[config.mk]
export PLATFORM = asap7
export DESIGN_NAME = seg7_bcd_counter_mux
export DESIGN_NICKNAME = d
export VERILOG_FILES = /design/src/rtl/seg7_pkg.sv /design/src/rtl/seg7_digit_decode.sv /design/src/rtl/seg7_bcd_counter_mux.sv
export SDC_FILE = /design/constraint.sdc
export NUM_CORES = 1
export LEC_CHECK = 0
export BUFFER_PORTS_ARGS = -buffer_cell BUFx2_ASAP7_75t_R
export CORE_UTILIZATION = 66
export CORNER = BC
export CTS_BUF_LIST = BUFx8_ASAP7_75t_R
export DETAILED_ROUTE_END_ITERATION = 8
export GPL_TIMING_DRIVEN = 0
export PLACE_DENSITY = 0.89
export RECOVER_POWER = 25
export SLEW_MARGIN = 20
export SYNTH_ARGS = -nofsm -noshare
export SYNTH_HDL_FRONTEND = slang
export SYNTH_SLANG_ARGS = --single-unit
[constraint.sdc]
# times in ps, capacitances in fF
create_clock -name clk -period 590 [get_ports clk]
set_clock_uncertainty 15 [all_clocks]
set_input_delay 118 -clock clk [delete_from_list [all_inputs] [get_ports clk]]
set_output_delay 118 -clock clk [all_outputs]
set_load 2 [all_outputs]
[src/rtl/seg7_pkg.sv]
`default_nettype none
// ============================================================================
// Module      : seg7_pkg
// Description : Shared constants for the BCD counter / seven-segment display.
// Revision    : 1.0 - initial release
// ============================================================================
package seg7_pkg;

    localparam int BCD_W = 4;

    // Active-high patterns, bit order {g,f,e,d,c,b,a}
    localparam logic [6:0] SEG_0     = 7'h3F;
    localparam logic [6:0] SEG_1     = 7'h06;
    localparam logic [6:0] SEG_2     = 7'h5B;
    localparam logic [6:0] SEG_3     = 7'h4F;
    localparam logic [6:0] SEG_4     = 7'h66;
    localparam logic [6:0] SEG_5     = 7'h6D;
    localparam logic [6:0] SEG_6     = 7'h7D;
    localparam logic [6:0] SEG_7     = 7'h07;
    localparam logic [6:0] SEG_8     = 7'h7F;
    localparam logic [6:0] SEG_9     = 7'h6F;
    localparam logic [6:0] SEG_BLANK = 7'h00;

endpackage
`default_nettype wire

[src/rtl/seg7_digit_decode.sv]
`default_nettype none
// ============================================================================
// Module      : seg7_digit_decode
// Description : BCD digit plus blank request to active-high segment pattern.
// Revision    : 1.0 - initial release
// ============================================================================
module seg7_digit_decode
    import seg7_pkg::*;
(
    input  logic [BCD_W-1:0] bcd,
    input  logic             blank,
    output logic [6:0]       pattern
);

    always_comb begin
        pattern = SEG_BLANK;
        if (!blank) begin
            unique case (bcd)
                4'd0:    pattern = SEG_0;
                4'd1:    pattern = SEG_1;
                4'd2:    pattern = SEG_2;
                4'd3:    pattern = SEG_3;
                4'd4:    pattern = SEG_4;
                4'd5:    pattern = SEG_5;
                4'd6:    pattern = SEG_6;
                4'd7:    pattern = SEG_7;
                4'd8:    pattern = SEG_8;
                4'd9:    pattern = SEG_9;
                default: pattern = SEG_BLANK;
            endcase
        end
    end

endmodule
`default_nettype wire

[src/rtl/seg7_bcd_counter_mux.sv]
`default_nettype none
// ============================================================================
// Module      : seg7_bcd_counter_mux
// Description : Prescaled multi-digit BCD up/down counter with a scanned
//               seven-segment display driver.
// Revision    : 1.0 - initial release
// ============================================================================
module seg7_bcd_counter_mux
    import seg7_pkg::*;
#(
    parameter int DIGITS         = 4,
    parameter int TICK_DIV       = 100000000,
    parameter int REFRESH_DIV    = 100000,
    parameter bit SEG_ACTIVE_LOW = 1'b0,
    parameter bit AN_ACTIVE_LOW  = 1'b0,
    parameter bit BLANK_LZ       = 1'b1
) (
    input  logic                    clk,
    input  logic                    rst_n,
    input  logic                    en,
    input  logic                    up_dn,
    input  logic                    clear,
    input  logic                    load,
    input  logic [BCD_W*DIGITS-1:0] load_val,
    output logic [BCD_W*DIGITS-1:0] count,
    output logic                    tc,
    output logic [6:0]              seg,
    output logic [DIGITS-1:0]       an
);

    localparam int CW      = BCD_W * DIGITS;
    localparam int PRESC_W = $clog2(TICK_DIV);
    localparam int REFR_W  = $clog2(REFRESH_DIV);
    localparam int IDX_W   = (DIGITS > 1) ? $clog2(DIGITS) : 1;

    localparam logic [PRESC_W-1:0] c_presc_max = PRESC_W'(TICK_DIV - 1);
    localparam logic [REFR_W-1:0]  c_refr_max  = REFR_W'(REFRESH_DIV - 1);
    localparam logic [IDX_W-1:0]   c_idx_max   = IDX_W'(DIGITS - 1);
    localparam logic [6:0]         c_seg_off   = {7{SEG_ACTIVE_LOW}};
    localparam logic [DIGITS-1:0]  c_an_off    = {DIGITS{AN_ACTIVE_LOW}};

    logic [PRESC_W-1:0] r_presc;
    logic [REFR_W-1:0]  r_refresh;
    logic [IDX_W-1:0]   r_idx;
    logic [CW-1:0]      r_count;
    logic               r_tc;
    logic [6:0]         r_seg;
    logic [DIGITS-1:0]  r_an;

    logic               w_tick;
    logic [CW-1:0]      w_load_bcd;
    logic [CW-1:0]      w_step_bcd;
    logic [DIGITS:0]    w_carry;
    logic [DIGITS-1:0]  w_blank;
    logic [BCD_W-1:0]   w_sel_bcd;
    logic               w_sel_blank;
    logic [DIGITS-1:0]  w_an_onehot;
    logic [6:0]         w_pattern;

    assign w_tick     = en && (r_presc == c_presc_max);
    assign w_carry[0] = 1'b1;

    // w_carry doubles as the borrow chain when counting down
    for (genvar gi = 0; gi < DIGITS; gi++) begin : g_digit
        logic [BCD_W-1:0] w_d;
        logic [BCD_W-1:0] w_ld;
        logic             w_edge;

        assign w_d    = r_count[gi*BCD_W +: BCD_W];
        assign w_ld   = load_val[gi*BCD_W +: BCD_W];
        assign w_edge = up_dn ? (w_d == 4'd9) : (w_d == 4'd0);

        assign w_load_bcd[gi*BCD_W +: BCD_W] = (w_ld > 4'd9) ? 4'd0 : w_ld;
        assign w_step_bcd[gi*BCD_W +: BCD_W] =
            !w_carry[gi] ? w_d :
            up_dn        ? (w_edge ? 4'd0 : w_d + 4'd1) :
                           (w_edge ? 4'd9 : w_d - 4'd1);
        assign w_carry[gi+1] = w_carry[gi] && w_edge;

        // Blank when this digit and every higher digit are zero
        assign w_blank[gi] = BLANK_LZ && (gi != 0) &&
                             (r_count[CW-1:gi*BCD_W] == '0);
    end

    always_comb begin
        w_sel_bcd   = r_count[BCD_W-1:0];
        w_sel_blank = 1'b0;
        w_an_onehot = '0;
        for (int i = 0; i < DIGITS; i++) begin
            if (r_idx == IDX_W'(i)) begin
                w_sel_bcd      = r_count[i*BCD_W +: BCD_W];
                w_sel_blank    = w_blank[i];
                w_an_onehot[i] = 1'b1;
            end
        end
    end

    seg7_digit_decode u_decode (
        .bcd     (w_sel_bcd),
        .blank   (w_sel_blank),
        .pattern (w_pattern)
    );

    always_ff @(posedge clk or negedge rst_n) begin
        if (!rst_n) begin
            r_presc <= '0;
        end else if (clear || load) begin
            r_presc <= '0;
        end else if (en) begin
            r_presc <= (r_presc == c_presc_max) ? '0 : r_presc + PRESC_W'(1);
        end
    end

    always_ff @(posedge clk or negedge rst_n) begin
        if (!rst_n) begin
            r_count <= '0;
            r_tc    <= 1'b0;
        end else if (clear) begin
            r_count <= '0;
            r_tc    <= 1'b0;
        end else if (load) begin
            r_count <= w_load_bcd;
            r_tc    <= 1'b0;
        end else if (w_tick) begin
            r_count <= w_step_bcd;
            r_tc    <= w_carry[DIGITS];
        end else begin
            r_tc    <= 1'b0;
        end
    end

    // Scan runs free of en/clear/load so the display never stalls
    always_ff @(posedge clk or negedge rst_n) begin
        if (!rst_n) begin
            r_refresh <= '0;
            r_idx     <= '0;
        end else if (r_refresh == c_refr_max) begin
            r_refresh <= '0;
            r_idx     <= (r_idx == c_idx_max) ? '0 : r_idx + IDX_W'(1);
        end else begin
            r_refresh <= r_refresh + REFR_W'(1);
        end
    end

    always_ff @(posedge clk or negedge rst_n) begin
        if (!rst_n) begin
            r_seg <= c_seg_off;
            r_an  <= c_an_off;
        end else begin
            r_seg <= w_pattern ^ c_seg_off;
            r_an  <= w_an_onehot ^ c_an_off;
        end
    end

    assign count = r_count;
    assign tc    = r_tc;
    assign seg   = r_seg;
    assign an    = r_an;

endmodule
`default_nettype wire

==> impl_metrics.json, run 1 <==
{
  "run_status": "complete, no violations",
  "p_int_uw": 268,
  "grt_usage_pct": 11.4,
  "p_sw_share_pct": 33.6,
  "cp.arrival_ps": 314,
  "p_switching_uw": 135,
  "cp_data_required_time_ps": 602,
  "ctsRootBufferMaster": "BUFx8",
  "port_buffers": 48,
  "dp_hpwl_mm": 1.02,
  "period_share_pct": 51.2,
  "worst_setup_path_start_kind": "input pin",
  "ys.flop_type": "DFFASRHQNx1",
  "grt_pass1_vias": 4896,
  "totalWireLength_mm": 1.38,
  "nNetsFinal": 672,
  "clkLatencyLatePin_ps": 41,
  "n_fill_cell": 506,
  "relSlewSlack_pct": 68.5,
  "die_h_um": 12.3,
  "async_reset_ff_share_pct": 100,
  "coreArea_um2": 102,
  "die_w_um": 12.3,
  "die_area_um2": 151,
  "placementRows": 37,
  "dpl_cell_area_um2": 78.8,
  "yosysUniqueCellTypes": 30,
  "synth_warnings": 1,
  "drv_cap": 0,
  "most-common-layout-cells": "77 x BUFx2, 74 x DFFASRHQNx1, 74 x TIEHIx1",
  "layout_commonest_cell": "BUFx2",
  "grt_max_degree": 75,
  "p_comb_share_pct": 27.8,
  "synth_area_leaders": "DFFASRHQNx1 40%, AO21x1 5.3%, OR3x1 5.1%",
  "setup_ws_ps": 288,
  "syn_area_um2": 69.9,
  "drive_above_1_share_pct": 32.8,
  "power_frac_clock_pct": 39.4,
  "h-tree-depth": 3,
  "slew_violations": 0,
  "first_pass_iters": 4,
  "hold_viol_final": 0,
  "worst_pin_slew_ps": 101,
  "m3_length_um": 732,
  "clkTransAtPathRegs_ps": 13,
  "hold_buffers": 0,
  "start_util_pct": 68.2,
  "synth_top_area_share_pct": 40.1,
  "seqPwrFrac_pct": 32.8,
  "finalSetupViolCount": 0,
  "clockBufferDepth": 2,
  "drcViolationCount": 0,
  "p_per_area_nw_per_um2": 4950,
  "rsz0062_at_grt": "false",
  "seq_area_um2": 28.1,
  "grt-ovfl-total": 0,
  "critPathKind": "input pin to flip-flop",
  "cts_tree": "built",
  "antenna_left": 0,
  "fmax_ghz": 3.31,
  "fin_setup_tns_ps": 0,
  "place_ws_ps": 248,
  "num_io_pins": 50,
  "cts_resized": 0,
  "min_path_type": "flip-flop to flip-flop",
  "crit_path_end": "r_presc[16]",
  "num_vias": 5334,
  "wl_per_cell_um": 1.89,
  "vias_per_cell": 7.32,
  "yosysSeqAreaShare_pct": 40.1,
  "ff2ff_path_depth": 6,
  "wl_m4_um": 162,
  "startpoint": "load",
  "drt_iter0_drc": 182,
  "design_area_um2": 81.4,
  "p_leak_nw": 42.5,
  "timing.rr.end": "r_refresh[16]",
  "cp_max_fo": 10,
  "syn_to_final_growth_pct": 16.5,
  "multiInputGateArea_um2": 37.3,
  "ir_drop_mv": 2.25,
  "fin_crit_ps": 302,
  "cts.sinks": 74,
  "netlist_instances": 516,
  "utilization_pct": 79.4,
  "grt_pass1_wl_mm": 2.26,
  "reg2reg_slack_ps": 310,
  "yosysTopAreaCell": "DFFASRHQNx1",
  "syn_area_per_cell_um2": 0.135,
  "crit_path_end_kind": "flip-flop",
  "cts_buffers": 9,
  "postCtsSetupBuffers": 0,
  "r2r-start": "r_refresh[0]",
  "power_uw": 403,
  "m2_length_um": 443,
  "ys_seq_elements": 74,
  "gp_congestion": 0.591,
  "antennaDiodeCount": 0
}
cell families after synthesis:
group	after synthesis	synth area share, %
other cells	1	0.0626
compound gates	133	20.6
xor+xnor	31	7.11
flops	74	40.1
simple gates	195	25.7
buf+inv	82	6.44
Yosys cell counts (14+ instances only):
master / count
DFFASRHQNx1: 74
OAI21x1: 15
OR3x1: 41
XOR2x2: 18
OA21x2: 32
AND3x1: 24
AO21x1: 42
OA211x2: 14
BUFx2: 28
OR4x1: 20
INVx1: 53
AND2x2: 27
NAND2x1: 35
per-layer routing:
| metal | track usage, % | vias to the layer above | share of wire, % |
|---|---|---|---|
| M6 | 0 | 0 | 0 |
| M4 | 2.98 | 38 | 12 |
| M5 | 3.11 | 2 | 2.6 |
| M7 | 0 | - | 0 |
| M1 | - | 2002 | - |
| M3 | 24.1 | 389 | 53 |
| M2 | 25.6 | 2903 | 32 |
area by class of cell:
type	count	share of cell area, %
buffer	29	2.69
clock buffer	11	2.36
clock inverter	5	0.430
inverter	53	2.85
multi-input combinational	359	45.8
sequential	74	34.4
tap	74	2.65
tie	74	3.97
timing repair buffer	50	4.78
registers in the layout, indices dropped and copies added, names as in the netlist:
register	flops
r_refresh	17
seg	7
r_idx	2
r_presc	27
count	16
an	4
tc	1
worst max-delay path: stages:
cell and delay [ps]:
BUFx2 21, NOR2x1 33, AND2x2 30, OR2x2 20, BUFx6f 15, OR5x1 35, XOR2x2 25, AND2x2 14
power by group through the flow:
stage               Sequential (mW)  Clock (mW)  Combinational, mW
floorplan                     0.135           0             0.0863
global placement              0.135           0              0.109
detailed placement            0.135           0              0.110
CTS                           0.133       0.159              0.111
global route                  0.133       0.165              0.117
finish                        0.132       0.159              0.112
how the worst min path moves through the flow:
stage / start / endpoint / slack [ps] / cells after the start
floorplan: r_presc[26] / r_presc[26] / 28 / 1
global placement: r_presc[22] / r_presc[22] / 30 / 1
detailed placement: r_presc[22] / r_presc[22] / 31 / 1
CTS: r_refresh[0] / r_refresh[0] / 28 / 0
global route: r_refresh[0] / r_refresh[0] / 30 / 0
finish: r_refresh[0] / r_refresh[0] / 28 / 0
per-stage QoR:
step | std cells | hold slack [ps]
finish | 729 | 28.3
global route | 729 | 29.6
CTS | 727 | 28.3
detailed placement | 711 | 31.0
global placement | 711 | 29.5
floorplan | 589 | 27.7
No activity file was read; power rests on OpenSTA's default activity.
==> run 2, diff against run 1 <==
CORE_UTILIZATION = 56   (was 66)
PLACE_DENSITY = 0.81   (was 0.89)
clock period = 250 ps   (was 590 ps; I/O delays follow)
==> run 2 against run 1 <==
Net effect: first-iteration DRC count fell by 27%; sequential power rose by 140%; critical path type is now flip-flop to flip-flop; count of clock-buffer cells in the layout fell by 1; setup slack got worse by 280 ps; combinational power rose by 140%; register-to-register slack got worse by 310 ps.
==> impl_metrics.json, run 2 (synthesized netlist as in run 1, its figures left out) <==
{
  "run_status": "complete, no violations",
  "antennaDiodeCount": 0,
  "grt_max_degree": 75,
  "clkLatencyLatePin_ps": 42,
  "cp.arrival_ps": 259,
  "worst_pin_slew_ps": 89.0,
  "grt_pass1_wl_mm": 2.31,
  "coreArea_um2": 123,
  "ff2ff_path_depth": 6,
  "die_w_um": 13.2,
  "power_uw": 949,
  "fin_crit_ps": 247,
  "relSlewSlack_pct": 72.2,
  "port_buffers": 48,
  "nNetsFinal": 696,
  "layout_commonest_cell": "BUFx2",
  "cp_data_required_time_ps": 263,
  "drcViolationCount": 0,
  "reg2reg_slack_ps": 3,
  "p_leak_nw": 46.3,
  "n_fill_cell": 658,
  "gp_congestion": 0.547,
  "die_area_um2": 174,
  "grt_usage_pct": 10.0,
  "seq_area_um2": 28.1,
  "period_share_pct": 98.7,
  "wl_per_cell_um": 1.87,
  "clockBufferDepth": 2,
  "fmax_ghz": 4.05,
  "num_vias": 5476,
  "dpl_cell_area_um2": 79.0,
  "clkTransAtPathRegs_ps": 13,
  "h-tree-depth": 3,
  "regMostFlops": "r_presc",
  "cts_tree": "built",
  "placementRows": 41,
  "worst_setup_path_start_kind": "flip-flop",
  "cts_buffers": 9,
  "timing.rr.end": "r_refresh[16]",
  "drv_cap": 0,
  "ctsRootBufferMaster": "BUFx8",
  "slew_violations": 0,
  "largest_reg_flops": 27,
  "crit_path_end_kind": "flip-flop",
  "stdcell_count": 761,
  "cts.sinks": 74,
  "vias_per_cell": 7.20,
  "most-common-layout-cells": "76 x BUFx2, 74 x DFFASRHQNx1, 74 x TIEHIx1",
  "cp_max_fo": 4,
  "die_h_um": 13.2,
  "syn_to_final_growth_pct": 19.9,
  "ir_drop_mv": 6.97,
  "r2r-start": "r_refresh[3]",
  "critPathKind": "flip-flop to flip-flop",
  "holdWs_ps": 9.87,
  "p_per_area_nw_per_um2": 11300,
  "grt_pass1_vias": 5064,
  "first_pass_iters": 4,
  "start_util_pct": 56.8,
  "multiInputGateArea_um2": 37.4,
  "grt-ovfl-total": 0,
  "drive_above_1_share_pct": 35.5,
  "drt_iter0_drc": 132,
  "num_io_pins": 50,
  "totalWireLength_mm": 1.42,
  "finalSetupViolCount": 0,
  "antenna_left": 0,
  "design_area_um2": 83.8,
  "dp_hpwl_mm": 1.03,
  "min_path_type": "input pin to asynchronous set/reset pin",
  "rsz0062_at_grt": "true",
  "placed_cells": 719,
  "hold_viol_final": 0
}
==> run 2: cell type report <==
cell class / instances / area share, %
Clock buffer: 10 / 2.09
Multi-Input combinational cell: 359 / 44.6
Buffer: 27 / 2.38
Sequential cell: 74 / 33.5
Tie cell: 74 / 3.86
Clock inverter: 6 / 0.592
Tap cell: 82 / 2.85
Timing Repair Buffer: 76 / 7.33
Inverter: 53 / 2.77
==> run 2: per-layer routing <==
layer	up-vias	wire, µm	track usage [%]
M7	-	0	0
M6	0	0	0
M5	0	35	2.71
M4	46	143	2.77
M3	379	765	21.9
M2	3001	477	21.3
M1	2050	-	-
==> run 2: stage by stage <==
step | setup TNS [ps] | util [%] | worst slack, ps
2_1_floorplan | -31.2 | - | -9.12
3_3_place_gp | -158 | 64.2 | -22.6
3_5_place_dp | -190 | 64.2 | -25.0
4_1_cts | 0 | 67.2 | 0.231
5_1_grt | -4.63 | 68.0 | -2.56
6_report | 0 | 68.0 | 3.21
==> run 2: worst max-delay path by stage <==
stage                  from  depth (start not counted)  slack [ps]       endpoint
2_1_floorplan  r_refresh[1]                          6          -9  r_refresh[16]
3_3_place_gp           load                          8         -23    r_presc[16]
3_5_place_dp           load                          8         -25    r_presc[16]
4_1_cts         r_presc[15]                          7         0.2       count[5]
5_1_grt          r_presc[0]                          7          -3    r_presc[26]
6_report       r_refresh[3]                          6           3  r_refresh[16]
==> run 2: critical path, stage by stage, from the launching register on <==
cell         delay [ps]
DFFASRHQNx1          47
OR5x1                42
OR4x1                32
OR4x1                31
OR4x1                27
XOR2x2               24
AND2x2               14
==> run 2: repair_timing <==
action / CTS / global route
hold endpoints to repair: 0 / 2
hold buffers: 0 / 1
setup buffers: 18 / 7
endpoints found under the setup margin: 17 / 15
pin swaps: 14 / 12
resized for setup: 2 / 1
==> run 2: power by group <==
part	leakage [nW]	internal, mW	switching (mW)	total, mW
logic	36.6	0.121	0.145	0.266
registers	7.81	0.304	0.00829	0.312
clock network	1.88	0.194	0.177	0.371
